File: config.mk
export PLATFORM = asap7
export DESIGN_NAME = mem_access_unit_flat
export DESIGN_NICKNAME = d
export VERILOG_FILES = /design/src/rtl/mem_access_unit_if.sv /design/src/rtl/mem_access_unit.sv /design/src/flat_wrapper.sv
export SDC_FILE = /design/constraint.sdc
export NUM_CORES = 1
export LEC_CHECK = 0
export BUFFER_PORTS_ARGS = -buffer_cell BUFx2_ASAP7_75t_R
export CAP_MARGIN = 20
export CORE_MARGIN = 1.5
export CORE_UTILIZATION = 48
export CORNER = BC
export CTS_BUF_LIST = BUFx4_ASAP7_75t_R BUFx8_ASAP7_75t_R BUFx16f_ASAP7_75t_R
export DETAILED_ROUTE_END_ITERATION = 6
export PLACE_DENSITY = 0.78
export SYNTH_ARGS = -nofsm -noshare
export SYNTH_HDL_FRONTEND = slang
export SYNTH_SLANG_ARGS = --single-unit
File: constraint.sdc
# times in ps, capacitances in fF
create_clock -name clk -period 230 [get_ports clk]
set_input_delay 46 -clock clk [delete_from_list [all_inputs] [get_ports clk]]
set_output_delay 46 -clock clk [all_outputs]
set_load 0.5 [all_outputs]
File: src/rtl/mem_access_unit_if.sv
// mem_access_unit_if
// Bundles the signals between the EX/MEM pipeline register, the load/store
// sequencer, the word-wide data memory and the MEM/WB register.
//   req_*      : memory instruction from EX/MEM (valid, op, addr, wdata, pc, rd)
//   stall      : upstream freeze request
//   dm_*       : data memory port (read/write enables, word address, write
//                data, PC for the write log, combinational read data)
//   wb_*       : registered load result into MEM/WB
//   exc_adel/s : registered address-exception pulses (load/store)
// master = surrounding pipeline and memory, slave = mem_access_unit.
interface mem_access_unit_if;
  logic        req_valid;
  logic [2:0]  req_op;
  logic [31:0] req_addr;
  logic [31:0] req_wdata;
  logic [31:0] req_pc;
  logic [4:0]  req_rd;
  logic        stall;
  logic        dm_memread;
  logic        dm_memwrite;
  logic [31:0] dm_addr;
  logic [31:0] dm_wdata;
  logic [31:0] dm_pc;
  logic [31:0] dm_rdata;
  logic        wb_valid;
  logic [31:0] wb_data;
  logic [4:0]  wb_rd;
  logic [31:0] wb_pc;
  logic        exc_adel;
  logic        exc_ades;

  modport master (
    output req_valid, req_op, req_addr, req_wdata, req_pc, req_rd, dm_rdata,
    input  stall, dm_memread, dm_memwrite, dm_addr, dm_wdata, dm_pc,
           wb_valid, wb_data, wb_rd, wb_pc, exc_adel, exc_ades
  );

  modport slave (
    input  req_valid, req_op, req_addr, req_wdata, req_pc, req_rd, dm_rdata,
    output stall, dm_memread, dm_memwrite, dm_addr, dm_wdata, dm_pc,
           wb_valid, wb_data, wb_rd, wb_pc, exc_adel, exc_ades
  );
endinterface

File: src/rtl/mem_access_unit.sv
// mem_access_unit
// Load/store sequencer between EX/MEM and a word-wide data memory. Loads are
// extended and registered into MEM/WB; sh/sb become a read-modify-write whose
// write lands one cycle later while upstream is stalled; bad addresses raise
// a one-cycle exception pulse instead of touching memory.
// Ports:
//   clk   : clock
//   reset : synchronous, active-high
//   bus   : mem_access_unit_if.slave (request, dm port, MEM/WB, exceptions)
//
// state | meaning
// IDLE  | accept a request: load, sw, or read phase of sh/sb
// WRITE | write the latched merged word of a sh/sb, upstream stalled
module mem_access_unit #(
  parameter int DM_WORDS = 1024
) (
  input  logic              clk,
  input  logic              reset,
  mem_access_unit_if.slave  bus
);

  localparam logic [31:0] ADDR_LIMIT = 32'(4 * DM_WORDS);

  localparam logic [2:0] OP_LW  = 3'b000;
  localparam logic [2:0] OP_LH  = 3'b001;
  localparam logic [2:0] OP_LHU = 3'b010;
  localparam logic [2:0] OP_LB  = 3'b011;
  localparam logic [2:0] OP_LBU = 3'b100;
  localparam logic [2:0] OP_SW  = 3'b101;
  localparam logic [2:0] OP_SH  = 3'b110;
  localparam logic [2:0] OP_SB  = 3'b111;

  typedef enum logic {IDLE = 1'b0, WRITE = 1'b1} state_t;

  state_t      state;
  logic [31:0] pend_addr;
  logic [31:0] pend_wdata;
  logic [31:0] pend_pc;

  logic        is_store;
  logic        is_word;
  logic        is_half;
  logic        addr_bad;
  logic        accept;
  logic [7:0]  byte_val;
  logic [15:0] half_val;
  logic [31:0] load_data;
  logic [31:0] merged;
  logic [31:0] word_addr;

  always_comb begin
    is_store  = (bus.req_op == OP_SW) || (bus.req_op == OP_SH) || (bus.req_op == OP_SB);
    is_word   = (bus.req_op == OP_LW) || (bus.req_op == OP_SW);
    is_half   = (bus.req_op == OP_LH) || (bus.req_op == OP_LHU) || (bus.req_op == OP_SH);
    addr_bad  = (bus.req_addr >= ADDR_LIMIT)
             || (is_word && (bus.req_addr[1:0] != 2'b00))
             || (is_half && bus.req_addr[0]);
    accept    = (state == IDLE) && bus.req_valid && !addr_bad;
    word_addr = {bus.req_addr[31:2], 2'b00};

    byte_val  = bus.dm_rdata[{bus.req_addr[1:0], 3'b000} +: 8];
    half_val  = bus.dm_rdata[{bus.req_addr[1], 4'b0000} +: 16];

    case (bus.req_op)
      OP_LH:   load_data = {{16{half_val[15]}}, half_val};
      OP_LHU:  load_data = {16'h0000, half_val};
      OP_LB:   load_data = {{24{byte_val[7]}}, byte_val};
      OP_LBU:  load_data = {24'h000000, byte_val};
      default: load_data = bus.dm_rdata;
    endcase

    merged = bus.dm_rdata;
    if (bus.req_op == OP_SB)
      merged[{bus.req_addr[1:0], 3'b000} +: 8] = bus.req_wdata[7:0];
    else
      merged[{bus.req_addr[1], 4'b0000} +: 16] = bus.req_wdata[15:0];
  end

  // Enables are gated by reset so a pending RMW write is dropped on reset.
  assign bus.stall       = (state == WRITE);
  assign bus.dm_memread  = !reset && accept && (bus.req_op != OP_SW);
  assign bus.dm_memwrite = !reset && ((state == WRITE) || (accept && (bus.req_op == OP_SW)));
  assign bus.dm_addr     = (state == WRITE) ? pend_addr  : word_addr;
  assign bus.dm_wdata    = (state == WRITE) ? pend_wdata : bus.req_wdata;
  assign bus.dm_pc       = (state == WRITE) ? pend_pc    : bus.req_pc;

  always_ff @(posedge clk) begin
    if (reset) begin
      state        <= IDLE;
      pend_addr    <= '0;
      pend_wdata   <= '0;
      pend_pc      <= '0;
      bus.wb_valid <= 1'b0;
      bus.wb_data  <= '0;
      bus.wb_rd    <= '0;
      bus.wb_pc    <= '0;
      bus.exc_adel <= 1'b0;
      bus.exc_ades <= 1'b0;
    end else begin
      bus.wb_valid <= 1'b0;
      bus.exc_adel <= 1'b0;
      bus.exc_ades <= 1'b0;
      case (state)
        IDLE: begin
          if (bus.req_valid) begin
            if (addr_bad) begin
              bus.exc_adel <= !is_store;
              bus.exc_ades <= is_store;
            end else if (!is_store) begin
              bus.wb_valid <= 1'b1;
              bus.wb_data  <= load_data;
              bus.wb_rd    <= bus.req_rd;
              bus.wb_pc    <= bus.req_pc;
            end else if (bus.req_op != OP_SW) begin
              pend_addr  <= word_addr;
              pend_wdata <= merged;
              pend_pc    <= bus.req_pc;
              state      <= WRITE;
            end
          end
        end
        WRITE: state <= IDLE;
        default: state <= IDLE;
      endcase
    end
  end

endmodule

File: src/flat_wrapper.sv
// flat-port wrapper written by rule: the top's interface ports become plain ports
module mem_access_unit_flat 
#(
  parameter int DM_WORDS = 1024
)
  (clk, reset, bus_req_valid, bus_req_op, bus_req_addr, bus_req_wdata, bus_req_pc, bus_req_rd, bus_dm_rdata, bus_stall, bus_dm_memread, bus_dm_memwrite, bus_dm_addr, bus_dm_wdata, bus_dm_pc, bus_wb_valid, bus_wb_data, bus_wb_rd, bus_wb_pc, bus_exc_adel, bus_exc_ades);
  mem_access_unit_if bus_i ();
  input  logic clk;
  input  logic reset;
  input wire logic [$bits(bus_i.req_valid)-1:0] bus_req_valid;
  input wire logic [$bits(bus_i.req_op)-1:0] bus_req_op;
  input wire logic [$bits(bus_i.req_addr)-1:0] bus_req_addr;
  input wire logic [$bits(bus_i.req_wdata)-1:0] bus_req_wdata;
  input wire logic [$bits(bus_i.req_pc)-1:0] bus_req_pc;
  input wire logic [$bits(bus_i.req_rd)-1:0] bus_req_rd;
  input wire logic [$bits(bus_i.dm_rdata)-1:0] bus_dm_rdata;
  output wire logic [$bits(bus_i.stall)-1:0] bus_stall;
  output wire logic [$bits(bus_i.dm_memread)-1:0] bus_dm_memread;
  output wire logic [$bits(bus_i.dm_memwrite)-1:0] bus_dm_memwrite;
  output wire logic [$bits(bus_i.dm_addr)-1:0] bus_dm_addr;
  output wire logic [$bits(bus_i.dm_wdata)-1:0] bus_dm_wdata;
  output wire logic [$bits(bus_i.dm_pc)-1:0] bus_dm_pc;
  output wire logic [$bits(bus_i.wb_valid)-1:0] bus_wb_valid;
  output wire logic [$bits(bus_i.wb_data)-1:0] bus_wb_data;
  output wire logic [$bits(bus_i.wb_rd)-1:0] bus_wb_rd;
  output wire logic [$bits(bus_i.wb_pc)-1:0] bus_wb_pc;
  output wire logic [$bits(bus_i.exc_adel)-1:0] bus_exc_adel;
  output wire logic [$bits(bus_i.exc_ades)-1:0] bus_exc_ades;
  assign bus_i.req_valid = bus_req_valid;
  assign bus_i.req_op = bus_req_op;
  assign bus_i.req_addr = bus_req_addr;
  assign bus_i.req_wdata = bus_req_wdata;
  assign bus_i.req_pc = bus_req_pc;
  assign bus_i.req_rd = bus_req_rd;
  assign bus_i.dm_rdata = bus_dm_rdata;
  assign bus_stall = bus_i.stall;
  assign bus_dm_memread = bus_i.dm_memread;
  assign bus_dm_memwrite = bus_i.dm_memwrite;
  assign bus_dm_addr = bus_i.dm_addr;
  assign bus_dm_wdata = bus_i.dm_wdata;
  assign bus_dm_pc = bus_i.dm_pc;
  assign bus_wb_valid = bus_i.wb_valid;
  assign bus_wb_data = bus_i.wb_data;
  assign bus_wb_rd = bus_i.wb_rd;
  assign bus_wb_pc = bus_i.wb_pc;
  assign bus_exc_adel = bus_i.exc_adel;
  assign bus_exc_ades = bus_i.exc_ades;
  mem_access_unit #(.DM_WORDS(DM_WORDS)) u_core (.clk(clk), .reset(reset), .bus(bus_i));
endmodule
# Yosys cells after proc, flatten, opt, wreduce, memory -nomap -nowiden
# Index checks and enable logic that the tools add are counted.
dict set report totals {
  register_bits 167
  out_inout_bits 171
}
dict set report op_classes {
  add_sub_neg 2
  magnitude_cmp 1
  n_eq_ne 8
  shifts 6
  n_mux 13
  bitwise_logic 4
  n_reduce_logical 25
}
# operator count
set ops {}
lappend ops {{32-bit 2-to-1 mux} 4}
lappend ops {{32-bit case mux with 4 select lines} 1}
lappend ops {{32-bit bitwise mux} 2}
lappend ops {{32-bit by 13-bit >= comparator with 1-bit output, second input constant} 1}
lappend ops {{16-bit by 7-bit variable shift with 32-bit output, first input constant} 1}
lappend ops {{8-bit by 7-bit variable shift with 32-bit output, first input constant} 1}
lappend ops {{16-bit by 7-bit indexed part select with 32-bit output} 1}
lappend ops {{32-bit by 6-bit indexed part select with 16-bit output} 1}
lappend ops {{32-bit by 6-bit indexed part select with 8-bit output} 1}
lappend ops {{8-bit by 7-bit indexed part select with 32-bit output} 1}
lappend ops {{5-bit negator with 7-bit output} 2}
lappend ops {{3-bit equality test, second input constant} 4}
lappend ops {{1-bit logical AND} 8}
lappend ops {{1-bit logical OR} 8}
lappend ops {{4-bit OR reduction} 2}
lappend ops {{3-bit by 2-bit equality test with 1-bit output, second input constant} 2}
lappend ops {{1-bit 2-to-1 mux} 5}
lappend ops {{5-bit AND reduction} 1}
lappend ops {{1-bit inverter} 4}
lappend ops {{4-bit AND reduction} 1}
lappend ops {{3-bit by 1-bit equality test with 1-bit output, second input constant} 1}
lappend ops {{1-bit logical NOT} 3}
lappend ops {{3-bit logical NOT} 1}
lappend ops {{3-bit != test, second input constant} 1}
lappend ops {{other kinds (2)} 2}

# Logic depth before layout (Yosys ltp)
# Gate-level depths: netlist of run 1.
dict set report logic_depth {
  depth_word 10
  depth_mapped 8
  mapped_depth_nobuf 5
}

# Worst setup path after synthesis of run 1
# Ideal clock, no wire load.
dict set report synth_timing {
  path_type {input port to output port}
  startpoint {in bus_req_addr[31]}
  endpoint {out bus_dm_memwrite}
  t_arrival_ps 188.5
  required_time_ps 184.0
  path_slack_ps -4.5
  stages 6
  cell_sequence {OR4x1 OR3x2 NOR3x2 BUFx2 AND5x1 AO22x1}
}
dict set report synth_between {
  elab_chain_len 8
}
# element line
set synth_lines {}
lappend synth_lines {{start, declared} flat_wrapper.sv:12} ;# input wire logic [$bits(bus_i.req_addr)-1:0] bus_req_addr;
lappend synth_lines {{32-bit by 13-bit >= comparator with 1-bit output} mem_access_unit.sv:55} ;# addr_bad = (bus.req_addr >= ADDR_LIMIT)
lappend synth_lines {{1-bit logical OR} mem_access_unit.sv:56} ;# || (is_word && (bus.req_addr[1:0] != 2'b00))
lappend synth_lines {{1-bit logical OR} mem_access_unit.sv:57} ;# || (is_half && bus.req_addr[0]);
lappend synth_lines {{1-bit logical NOT} mem_access_unit.sv:58} ;# accept = (state == IDLE) && bus.req_valid && !addr_bad;
lappend synth_lines {{1-bit logical AND} mem_access_unit.sv:58}
lappend synth_lines {{1-bit logical AND} mem_access_unit.sv:82} ;# assign bus.dm_memwrite = !reset && ((state == WRITE) || (accept && (bus.req_op == OP_SW)));
lappend synth_lines {{1-bit logical OR} mem_access_unit.sv:82}
lappend synth_lines {{1-bit logical AND} mem_access_unit.sv:82}
lappend synth_lines {{end, declared} flat_wrapper.sv:19} ;# output wire logic [$bits(bus_i.dm_memwrite)-1:0] bus_dm_memwrite;
# No other way between the ends.

# Worst setup path after layout of run 1
dict set report layout_timing {
  startpoint {reg u_core.state (netlist: u_core.bus.stall)}
  endpoint {out bus_dm_wdata[3]}
}
dict set report layout_between {
  elab_chain_len 1
}
# element line
set layout_lines {}
lappend layout_lines {{start, declared} mem_access_unit.sv:35} ;# state_t state;
lappend layout_lines {{start signal, assigned} mem_access_unit.sv:89} ;# state <= IDLE;
lappend layout_lines {{start signal, assigned} mem_access_unit.sv:118} ;# state <= WRITE;
lappend layout_lines {{start signal, assigned} mem_access_unit.sv:122} ;# WRITE: state <= IDLE;
lappend layout_lines {{32-bit 2-to-1 mux} mem_access_unit.sv:84} ;# assign bus.dm_wdata = (state == WRITE) ? pend_wdata : bus.req_wdata;
lappend layout_lines {{end, declared} flat_wrapper.sv:21} ;# output wire logic [$bits(bus_i.dm_wdata)-1:0] bus_dm_wdata;
# No other way between the ends.

==> results of run 1 <==
==> stage by stage <==
step	setup TNS (ps)	hold slack [ps]	instance area [µm²]	worst slack [ps]	cells
4_1_cts	-3160	0.03077	180.4	-39.43	1655
5_1_grt	-4132	0.1305	184.7	-46.45	1676
2_1_floorplan	0	37.45	133.2	0.07572	1105
6_report	-3513	1.471	184.7	-40.83	1676
3_5_place_dp	-491.0	38.29	159.2	-9.396	1502
3_3_place_gp	-527.8	38.32	159.2	-10.85	1502
==> power breakdown <==
| group | switching (µW) | internal (µW) | total (µW) |
|---|---|---|---|
| Sequential | 0.335 | 1100 | 1100 |
| Combinational | 180 | 226 | 406 |
| Clock | 573 | 836 | 1410 |
| Total | 754 | 2160 | 2910 |
==> cell type report <==
type	count	area, µm²	share of cell area, %
clock buffers	21	6.153	3.331
clock inverters	11	2.231	1.208
inverters	177	7.829	4.238
multi-input cells	656	71.70	38.82
flip-flops and latches	167	48.71	26.37
well taps	122	3.558	1.926
tie cells	2	0.08748	0.04736
repair buffers	519	44.31	23.99
repair inverters	1	0.1458	0.07893
==> flip-flops by register name, indices dropped and copies added (netlist names), 5 cells and up <==
signal / count
u_core.bus.wb_data: 32
u_core.bus.wb_pc: 32
u_core.bus.wb_rd: 5
u_core.pend_addr: 30
u_core.pend_pc: 32
u_core.pend_wdata: 32
==> how the worst max path moves through the flow <==
stage | start | to | slack [ps] | cells after the start
3_3_place_gp | bus_req_addr[31] | bus_dm_memwrite | -11 | 7
5_1_grt | u_core.bus.stall | bus_dm_pc[24] | -46 | 7
3_5_place_dp | bus_req_addr[31] | bus_dm_memwrite | -9 | 7
2_1_floorplan | bus_req_addr[31] | bus_dm_memwrite | 0.08 | 6
4_1_cts | u_core.bus.stall | bus_dm_wdata[20] | -39 | 6
6_report | u_core.bus.stall | bus_dm_wdata[3] | -41 | 6
==> per-layer routing <==
| metal | routed length [µm] | track usage (%) |
|---|---|---|
| M2 | 1408 | 26.38 |
| M3 | 1894 | 22.96 |
| M4 | 503 | 4.553 |
| M5 | 218 | 4.276 |
| M6 | 0 | 0 |
| M7 | 0 | 0 |
==> layout by cell type (no fill, tap or decap), types with 3 or more instances in the layout <==
master / Yosys / routed
BUFx12f: 0 / 14
OR3x1: 4 / 4
AND3x1: 16 / 16
CKINVDCx6p67: 0 / 3
OR5x1: 9 / 9
AND2x2: 47 / 26
INVx8: 0 / 3
BUFx2: 91 / 379
NAND2x1: 83 / 53
INVx6: 0 / 4
INVx1: 176 / 174
AND5x1: 3 / 3
BUFx6f: 2 / 26
AND2x4: 0 / 21
AOI22x1: 8 / 8
AND4x1: 3 / 3
OA21x2: 74 / 74
NAND2x2: 0 / 30
BUFx4f: 2 / 3
DFFHQNx1: 167 / 166
OR4x1: 6 / 6
OR2x2: 4 / 4
AO222x2: 7 / 7
AO21x1: 170 / 170
NOR2x1: 35 / 35
AO32x1: 9 / 9
BUFx4: 0 / 4
AOI221x1: 16 / 16
BUFx3: 8 / 94
OA211x2: 121 / 121
BUFx16f: 0 / 18
AOI211x1: 10 / 10
AO22x1: 17 / 17
==> critical path: cells and delay by family (launching register included) <==
family / cells / cell delay [ps]
buffers and inverters: 4 / 64
DFF: 1 / 44
AOI/OAI and AO/OA: 1 / 15
and+or+nand+nor: 1 / 14
==> kinds of logic after synthesis <==
group	share of synthesized area [%]
other	0.03287
adder cells (fa/ha/maj)	0.09860
XOR/XNOR	0.1205
buffers and inverters	11.73
AND/OR/NAND/NOR	14.82
flip-flops	36.59
AO/OA/AOI/OAI	36.60
==> repair_timing <==
action,in CTS,in global routing
pin swaps,18,13
setup endpoints to repair,97,103
setup buffers,4,4
cloned,11,3
gates resized for setup,88,70
hold endpoints to repair,99,20
hold buffers,107,14
==> summary.txt, run 1 <==
Run status
  • Status: complete, but fails checks
  • Failing checks: negative setup slack

Synth
  • Most frequent cells after synthesis: INVx1 (176), AO21x1 (170), DFFHQNx1 (167)
  • Synthesized area: 133.1 µm²
  • Synth top area share: 36.59%
  • Cells after synthesis: 1,104
  • Post-synth cell types: 37
  • Yosys warning total: 1
  • Cells taking the most area after synthesis: DFFHQNx1 (37%), AO21x1 (11%), OA211x2 (11%)
  • Yosys reg bits: 167
  • Syn avg cell area: 0.1205 µm²
  • Seq/Total Area, Yosys: 36.59%
  • Ys async rst share: 0%
  • Ys flop type: DFFHQNx1
  • Biggest area consumer among synthesized cells: DFFHQNx1
  • Top-count cell post-synth: INVx1

Finish
  • Fillers: 1,292
  • Ant. Diodes: 0
  • Share of layout cells above drive strength 1: 54.63%
  • Final Util: 67.44%
  • P&R area growth vs syn: 38.80%
  • Final net count: 1,680

Timing
  • Clock skew: 4.724 ps
  • FMAX: 3692 MHz
  • Setup ws final: -40.83 ps
  • RSZ-0062 raised after global routing: yes
  • Slew headroom: 37.23%
  • Slew Viols, Final: 0
  • Crit path time final: 270.8 ps
  • Final setup fails: 97
  • Worst-Margin Slew: 200.9 ps
  • Final Cycle Share: 117.8%
  • Final hold viol count: 0

Setup path
  • Worst EP arrival: 225 ps
  • Setup CP Type: reg -> out
  • Crit path launch type: flip-flop
  • CP Max Fanout: 9
  • CP max stage cell: DFFHQNx2
  • Worst reg2reg path endpoint: u_core.bus.wb_pc[16]
  • Peak per-stage delay on the critical path: 44 ps
  • Critical path data required time: 184 ps
  • FF-to-FF setup slack: 13 ps
  • Worst r2r path cells: 8
  • Setup crit end kind: output pin
  • CP cell instances: BUFx6f > BUFx12f > BUFx12f > AND2x4 > AO21x1 > BUFx3
  • Crit path top cell by count: BUFx12f
  • Reg-to-reg critical path startpoint: u_core.bus.stall

Clock network
  • Root buffer cell: BUFx4
  • Number of CTS-inserted buffers: 17
  • H-tree levels: 4
  • Clk Latency, worst-skew pair: 78 ps
  • Clk sinks: 167
  • Clock Pin Slew Worst Setup and Hold Paths: 13 ps
  • CTS tree: done
  • Max clock buf depth: 2

Drt
  • Vias: 12,360
  • Starting DRC count in detailed routing: 353
  • Residual DRC: 0
  • Vias/cell: 7.372
  • Drt total wl: 4.025 mm
  • Post-route ant nets: 0
  • Drt pass-1 iters: 4
  • Routed len/inst: 2.402 µm

Floorplanning
  • Die width: 19.65 µm
  • Core area: 273.9 µm²
  • # rows: 61
  • Die area: 386.2 µm²
  • Die Ht: 19.65 µm
  • Ports: 310
  • Initial Utilization: 48.58%

Power
  • Total power: 2911 µW
  • Peak VDD IR: 0.01023 V
  • Power Dens Cells: 15,760 nW/µm²
  • Pleak: 0.1344 µW

GRT
  • First-pass GRT wire length: 5.918 mm
  • Largest net degree at the start of global routing: 110
  • Total GRT Usage: 11.87%
  • Grt total ovfl: 0
  • Vias in the first global route: 11,160

Placement
  • IO Port Bufs: 307
  • Gpl congestion: 0.5787
  • Dpl hpwl: 2.805 mm

Min path
  • WHS Path Cells: 4
  • Hold wc startpoint: bus_dm_rdata[31]
  • Worst min path class: in -> reg
  • Hold Path Sink: u_core.bus.wb_data[31]

Run
  • Max cap viols: 0
Note: power is estimated with default switching activity, not from simulation.
==> run 2: changes to the inputs <==
BUFFER_PORTS_ARGS = -buffer_cell BUFx4_ASAP7_75t_R   (was -buffer_cell BUFx2_ASAP7_75t_R)
==> run 2 against run 1 <==
- the flow still finishes with violations (negative setup slack)
- first-iteration DRC count is 1.1% lower
- fmax is 0.47% lower
- routed wire length is 2.6% lower
- final cell count is 3.6% lower
- sequential power hardly changed
- sequential cell count stayed put
- cell area is 1.3% higher
- via count is 3.0% lower
- power is 0.20% higher
- clock skew is 0.38 ps lower
- core utilization is 0.87 points higher
- count of clock-buffer cells in the layout stayed put
==> summary.txt, run 2 (synthesized netlist as in run 1, its figures left out) <==
Run status
  • Status: complete, but fails checks
  • Failing checks: negative setup slack

Finish
  • Share of layout cells above drive strength 1: 51.91% (-2.7 points)
  • Most frequent cells in the layout: BUFx4 (284), INVx1 (174), AO21x1 (170)
  • Leading cell type in the layout, fill and taps excluded: BUFx4
  • Ant. Diodes: 0 (unchanged)
  • Final Util: 68.30% (+0.87 points)
  • P&R area growth vs syn: 40.59%
  • Final net count: 1,619 (-3.6%)
  • Fillers: 1,353 (+4.7%)

Power
  • Comb power frac: 14.9% (+1.0 points)
  • Clock power share: 47.5% (-0.9 points)
  • Pleak: 0.1363 µW (+1.4%)
  • Reg power frac: 37.6% (about the same)
  • Sw Ratio: 24.61% (-1.3 points)
  • Psw: 717.9 µW (-4.7%)
  • Peak VDD IR: 0.01128 V (+10%)
  • Power Dens Cells: 15,590 nW/µm² (-1.1%)
  • Total power: 2917 µW (+0.20%)
  • Pint: 2199 µW (+1.9%)

Placement
  • Gpl congestion: 0.5750 (-0.64%)
  • Dpl hpwl: 2.876 mm (+2.5%)
  • Worst slack, placed: -18.51 ps (-9.112 ps)
  • IO Port Bufs: 307 (unchanged)

Drt
  • M4 routed WL: 486 µm (-3.4%)
  • M3 WL post-DR: 1.846 mm (-2.5%)
  • M2 Wirelength: 1.388 mm (-1.4%)
  • Starting DRC count in detailed routing: 349 (-1.1%)
  • Drt pass-1 iters: 4 (unchanged)
  • Drt total wl: 3.919 mm (-2.6%)
  • Post-route ant nets: 0 (unchanged)
  • Vias: 11,980 (-3.0%)
  • Vias/cell: 7.418 (+0.63%)
  • Residual DRC: 0 (unchanged)
  • Routed len/inst: 2.427 µm (+1.0%)

GRT
  • Total GRT Usage: 11.75% (-0.12 points)
  • Largest net degree at the start of global routing: 112 (+1.8%)
  • Grt total ovfl: 0 (unchanged)
  • First-pass GRT wire length: 5.864 mm (-0.91%)
  • Vias in the first global route: 10,940 (-2.0%)

Floorplanning
  • Die area: 386.2 µm² (unchanged)
  • Die Ht: 19.65 µm (unchanged)
  • Die width: 19.65 µm (unchanged)
  • Ports: 310 (unchanged)
  • # rows: 61 (unchanged)
  • Core area: 273.9 µm² (unchanged)
  • Initial Utilization: 48.58% (unchanged)

Timing
  • Slew Viols, Final: 0 (unchanged)
  • Clock skew: 4.345 ps (-0.3791 ps)
  • Hold_ws: 3.001 ps (+1.530 ps)
  • Final setup fails: 97 (unchanged)
  • Worst-Margin Slew: 188.3 ps (-12.62 ps)
  • RSZ-0062 raised after global routing: yes
  • Slew headroom: 41.17% (+3.9 points)
  • Setup ws final: -42.11 ps (-1.280 ps)
  • Crit path time final: 272.1 ps (+1.280 ps)
  • FMAX: 3675 MHz (-0.47%)
  • Setup TNS: -3521 ps (-7.930 ps)
  • Final hold viol count: 0 (unchanged)
  • Final Cycle Share: 118.3% (+0.56 points)

Setup path
  • CP cell instances: BUFx6f > INVx8 > BUFx12f > NAND2x1 > OA21x2 > BUFx4
  • Setup CP Type: reg -> out
  • CP max stage cell: DFFHQNx1
  • Setup crit end kind: output pin
  • WP depth: 6 (unchanged)
  • Reg-to-reg critical path startpoint: u_core.bus.stall
  • Peak per-stage delay on the critical path: 42 ps (-2 ps)
  • Crit path launch type: flip-flop
  • Buf/Inv on CP: 4 (unchanged)
  • Crit path max-delay family: buffers and inverters
  • Worst r2r path cells: 10 (+2)
  • Critical path data required time: 184 ps (about the same)
  • Worst EP arrival: 226 ps (about the same)
  • Setup crit start: u_core.bus.stall
  • CP Max Fanout: 16 (+7)

Clock network
  • Max clock buf depth: 2 (unchanged)
  • Clk Latency, worst-skew pair: 77 ps (about the same)
  • CTS tree: done
  • Clock Pin Slew Worst Setup and Hold Paths: 11 ps (-2 ps)
  • H-tree levels: 4 (unchanged)
  • Number of CTS-inserted buffers: 17 (unchanged)
  • Root buffer cell: BUFx4
  • Clk sinks: 167 (unchanged)

Min path
  • WHS Path Cells: 3 (-1)
  • Hold wc startpoint: bus_req_op[2]
  • Worst min path class: in -> reg

Run
  • Max cap viols: 0 (unchanged)
==> run 2: cell count changes in the layout (fill, tap and decap cells not counted), moves of 7 or more <==
| cell | before | now |
|---|---|---|
| BUFx4 | 4 | 284 |
| BUFx4f | 3 | 22 |
| AND2x2 | 26 | 36 |
| NOR2x2 | 0 | 8 |
| NAND2x2 | 30 | 10 |
| BUFx3 | 94 | 43 |
| NOR2x1 | 35 | 27 |
| BUFx12f | 14 | 7 |
| NAND2x1 | 53 | 73 |
| BUFx6f | 26 | 34 |
| BUFx2 | 379 | 65 |
| AND2x4 | 21 | 11 |
==> run 2: layout make-up <==
cell class / count / area [µm²] / share of cell area, %
inverters: 177 / 7.873 / 4.208
repair inverters: 1 / 0.1021 / 0.05455
well taps: 122 / 3.558 / 1.901
tie cells: 2 / 0.08748 / 0.04675
clock buffers: 21 / 6.299 / 3.366
clock inverters: 11 / 2.143 / 1.145
multi-input cells: 656 / 70.42 / 37.64
repair buffers: 458 / 47.92 / 25.61
flip-flops and latches: 167 / 48.70 / 26.03
==> run 2: power groups by stage <==
stage	registers (µW)	clock network (µW)	logic [µW]
CTS	1100	1390	428
detailed placement	1130	0	398
finish	1100	1390	434
global placement	1130	0	397
floorplan	1130	0	198
global route	1090	1420	448
==> run 2: metrics by stage <==
step                cell area, µm²  instances
floorplan                    133.2       1105
global placement             168.6       1504
detailed placement           168.6       1504
CTS                          184.4       1608
global route                 187.1       1615
finish                       187.1       1615
==> run 2: worst paths after layout <==
kind	to	slack (ps)
worst max-delay path	bus_dm_addr[26]	-42
worst min-delay path	u_core.bus.stall	3
worst max register to register	u_core.bus.wb_data[5]	1
worst min register to register	u_core.pend_addr[22]	39
==> run 2: repair_timing <==
action / 4_1_cts / 5_1_grt
hold buffers: 65 / 0
endpoints found under the hold margin: 98 / 0
pin swaps: 13 / 16
resized for setup: 53 / 41
gates cloned: 3 / 5
setup endpoints to repair: 97 / 97
setup buffers: 5 / 2
==> run 2: worst register-to-register path, stage by stage (launching register included) <==
cell	delay, ps
DFFHQNx1	41
BUFx3	18
BUFx6f	13
NAND2x2	7
BUFx3	13
BUFx6f	14
NOR2x1	9
OA31x2	31
NAND2x2	21
BUFx6f	22
OA211x2	30
==> run 2: routing by layer <==
layer / track usage [%] / share of wire, % / vias up
M7: 0 / 0 / -
M6: 0 / 0 / 0
M5: 3.754 / 5.1 / 0
M4: 4.694 / 12 / 199
M3: 22.84 / 47 / 938
M2: 26.21 / 35 / 6300
M1: - / - / 4543
==> run 3: changes to the inputs <==
CORE_UTILIZATION = 53   (was 48)
PLACE_DENSITY = 0.82   (was 0.78)
clock period = 255 ps   (was 230 ps; I/O delays follow)
==> run 3 against run 2 <==
- the flow still finishes with violations (negative setup slack)
- clock power decreased by 11%
- die area is 8.0% lower
- cell area decreased by 2.4%
- count of clock-buffer cells in the layout fell by 1
- sequential cell count did not move
- sequential power decreased by 10%
- register-to-register slack better by 23 ps
- power shrank 11%
- routed wire length decreased by 0.20%
- critical endpoint is now bus_dm_wdata[19]
- highest routed layer unchanged
==> summary.txt, run 3 (synthesized netlist as in run 1, its figures left out) <==
Drt
  • M3 WL post-DR: 1.854 mm (+0.43%)
  • Drt pass-1 iters: 4 (unchanged)
  • Vias/cell: 7.630 (+2.9%)
  • Starting DRC count in detailed routing: 304 (-13%)
  • Drt total wl: 3.911 mm (-0.20%)
  • Post-route ant nets: 0 (unchanged)
  • M2 Wirelength: 1.348 mm (-2.9%)
  • Vias: 12,060 (+0.63%)
  • M4 routed WL: 501 µm (+3.1%)
  • Residual DRC: 0 (unchanged)
  • Routed len/inst: 2.475 µm (+2.0%)

Timing
  • Slew headroom: 22.24% (-19 points)
  • Hold_ws: 4.787 ps (+1.786 ps)
  • Final Cycle Share: 108.6%
  • Final setup fails: 97 (unchanged)
  • Slew Viols, Final: 0 (unchanged)
  • Crit path time final: 277.0 ps
  • FMAX: 3610 MHz
  • Worst-Margin Slew: 248.8 ps (+60.60 ps)
  • Setup ws final: -22.03 ps (+20.08 ps)
  • Final hold viol count: 0 (unchanged)
  • Setup TNS: -1742 ps (+1779 ps)
  • RSZ-0062 raised after global routing: yes
  • Clock skew: 7.051 ps (+2.706 ps)

Finish
  • Leading cell type in the layout, fill and taps excluded: BUFx4
  • Most frequent cells in the layout: BUFx4 (300), INVx1 (174), AO21x1 (170)
  • Final net count: 1,592 (-1.7%)
  • Ant. Diodes: 0 (unchanged)
  • Final Util: 73.73% (+5.4 points)
  • P&R area growth vs syn: 37.26%
  • Final Non-Filler Cells: 1,580 (-2.2%)
  • Share of layout cells above drive strength 1: 50.20% (-1.7 points)

Min path
  • WHS Path Cells: 3 (unchanged)
  • Worst min path class: in -> reg

Clock network
  • CTS tree: done
  • Clk sinks: 167 (unchanged)
  • Clock Pin Slew Worst Setup and Hold Paths: 14 ps (+3 ps)
  • Clk Latency, worst-skew pair: 80 ps (+3 ps)
  • Number of CTS-inserted buffers: 17 (unchanged)
  • Max clock buf depth: 2 (unchanged)
  • H-tree levels: 4 (unchanged)
  • Root buffer cell: BUFx4

Placement
  • IO Port Bufs: 307 (unchanged)
  • Gpl congestion: 0.5787 (+0.64%)
  • DP Cell Count: 1,466 (-2.5%)
  • Dpl hpwl: 2.759 mm (-4.1%)

Setup path
  • Setup CP Type: reg -> out
  • Crit path launch type: flip-flop
  • CP Max Fanout: 19 (+3)
  • Buf/Inv on CP: 4 (unchanged)
  • Setup crit end kind: output pin
  • WP depth: 5 (-1)
  • Setup crit start: u_core.bus.stall
  • FF-to-FF setup slack: 25 ps (+23 ps)
  • CP max stage cell: DFFHQNx2
  • Worst reg2reg path endpoint: u_core.bus.wb_pc[12]
  • CP cell instances: BUFx6f > INVx6 > BUFx4f > AO21x1 > BUFx4
  • Peak per-stage delay on the critical path: 47 ps (+5 ps)
  • Critical path data required time: 204 ps (+20 ps)
  • Worst EP arrival: 226 ps (about the same)
  • Critical Path End: bus_dm_wdata[19]
  • Reg-to-reg critical path startpoint: u_core.bus.stall
  • Worst r2r path cells: 9 (-1)
  • Crit path max-delay family: buffers and inverters

Power
  • Peak VDD IR: 0.009342 V (-17%)
  • Power Dens Cells: 14,240 nW/µm² (-8.7%)
  • Total power: 2601 µW (-11%)
  • Pleak: 0.1317 µW (-3.3%)

Floorplanning
  • Initial Utilization: 53.71% (+5.1 points)
  • Die area: 355.2 µm² (-8.0%)
  • Core area: 247.8 µm² (-9.5%)
  • # rows: 58 (-4.9%)
  • Die width: 18.85 µm (-4.1%)
  • Ports: 310 (unchanged)
  • Die Ht: 18.85 µm (-4.1%)

Run status
  • Status: complete, but fails checks
  • Failing checks: negative setup slack

GRT
  • Total GRT Usage: 12.66% (+0.91 points)
  • Vias in the first global route: 10,540 (-3.6%)
  • First-pass GRT wire length: 5.882 mm (+0.31%)
  • Grt total ovfl: 0 (unchanged)
  • Largest net degree at the start of global routing: 112 (unchanged)

Run
  • Max cap viols: 0 (unchanged)
## run 3: changes by cell type in the layout (fill, tap and decap cells not counted), sizes merged
cell     delta
BUF        -28
CKINVDC     +1
INV         -2
## run 3: layer usage
layer | global-route usage (%) | part of all wire (%) | vias to the layer above
M1 | - | - | 4488
M2 | 28.18 | 34 | 6300
M6 | 0 | 0 | 0
M7 | 0 | 0 | -
M4 | 4.606 | 13 | 226
M5 | 4.463 | 5.2 | 0
M3 | 24.63 | 47 | 1042
## run 3: area by class of cell
class / instances / area [µm²]
well taps: 116 / 3.383
inverters: 177 / 7.844
repair inverters: 1 / 0.1021
clock buffers: 20 / 6.197
tie cells: 2 / 0.08748
repair buffers: 431 / 44.59
flip-flops and latches: 167 / 48.71
clock inverters: 10 / 2.318
fillers: 1142 / 65.10
multi-input cells: 656 / 69.44
## run 3: where the power goes
group          switching [µW]  internal, µW
Sequential              0.209           989
Combinational             155           219
Clock                     487           752
## run 3: tightest hold or removal path, delay by kind of cell
family	cells	cell delay, ps
buffers and inverters	2	34
AND/OR/NAND/NOR	1	11
## run 3: repair_timing
item | CTS | global route
hold buffers | 64 | 1
setup buffers | 5 | 4
resized for setup | 41 | 24
gates cloned | 9 | 2
setup endpoints to repair | 97 | 97
pin swaps | 2 | 7
hold endpoints to repair | 97 | 1
## run 3: how the worst min path moves through the flow
stage                     slack (ps)                      to                  from
after floorplan                   37    u_core.pend_addr[12]  u_core.pend_addr[12]
after global placement            38    u_core.pend_addr[28]  u_core.pend_addr[28]
after detailed placement          38    u_core.pend_addr[27]  u_core.pend_addr[27]
after CTS                        0.6  u_core.bus.wb_data[17]      bus_dm_rdata[17]
after global routing               2        u_core.bus.stall         bus_req_op[2]
final                              5        u_core.bus.stall         bus_req_op[2]
## run 3: stage by stage
step / setup WS, ps / area, µm²
6_report: -22.03 / 182.7
5_1_grt: -28.31 / 182.7
4_1_cts: -18.09 / 180.9
3_5_place_dp: -2.965 / 164.8
3_3_place_gp: -2.680 / 164.8
2_1_floorplan: 10.54 / 133.1
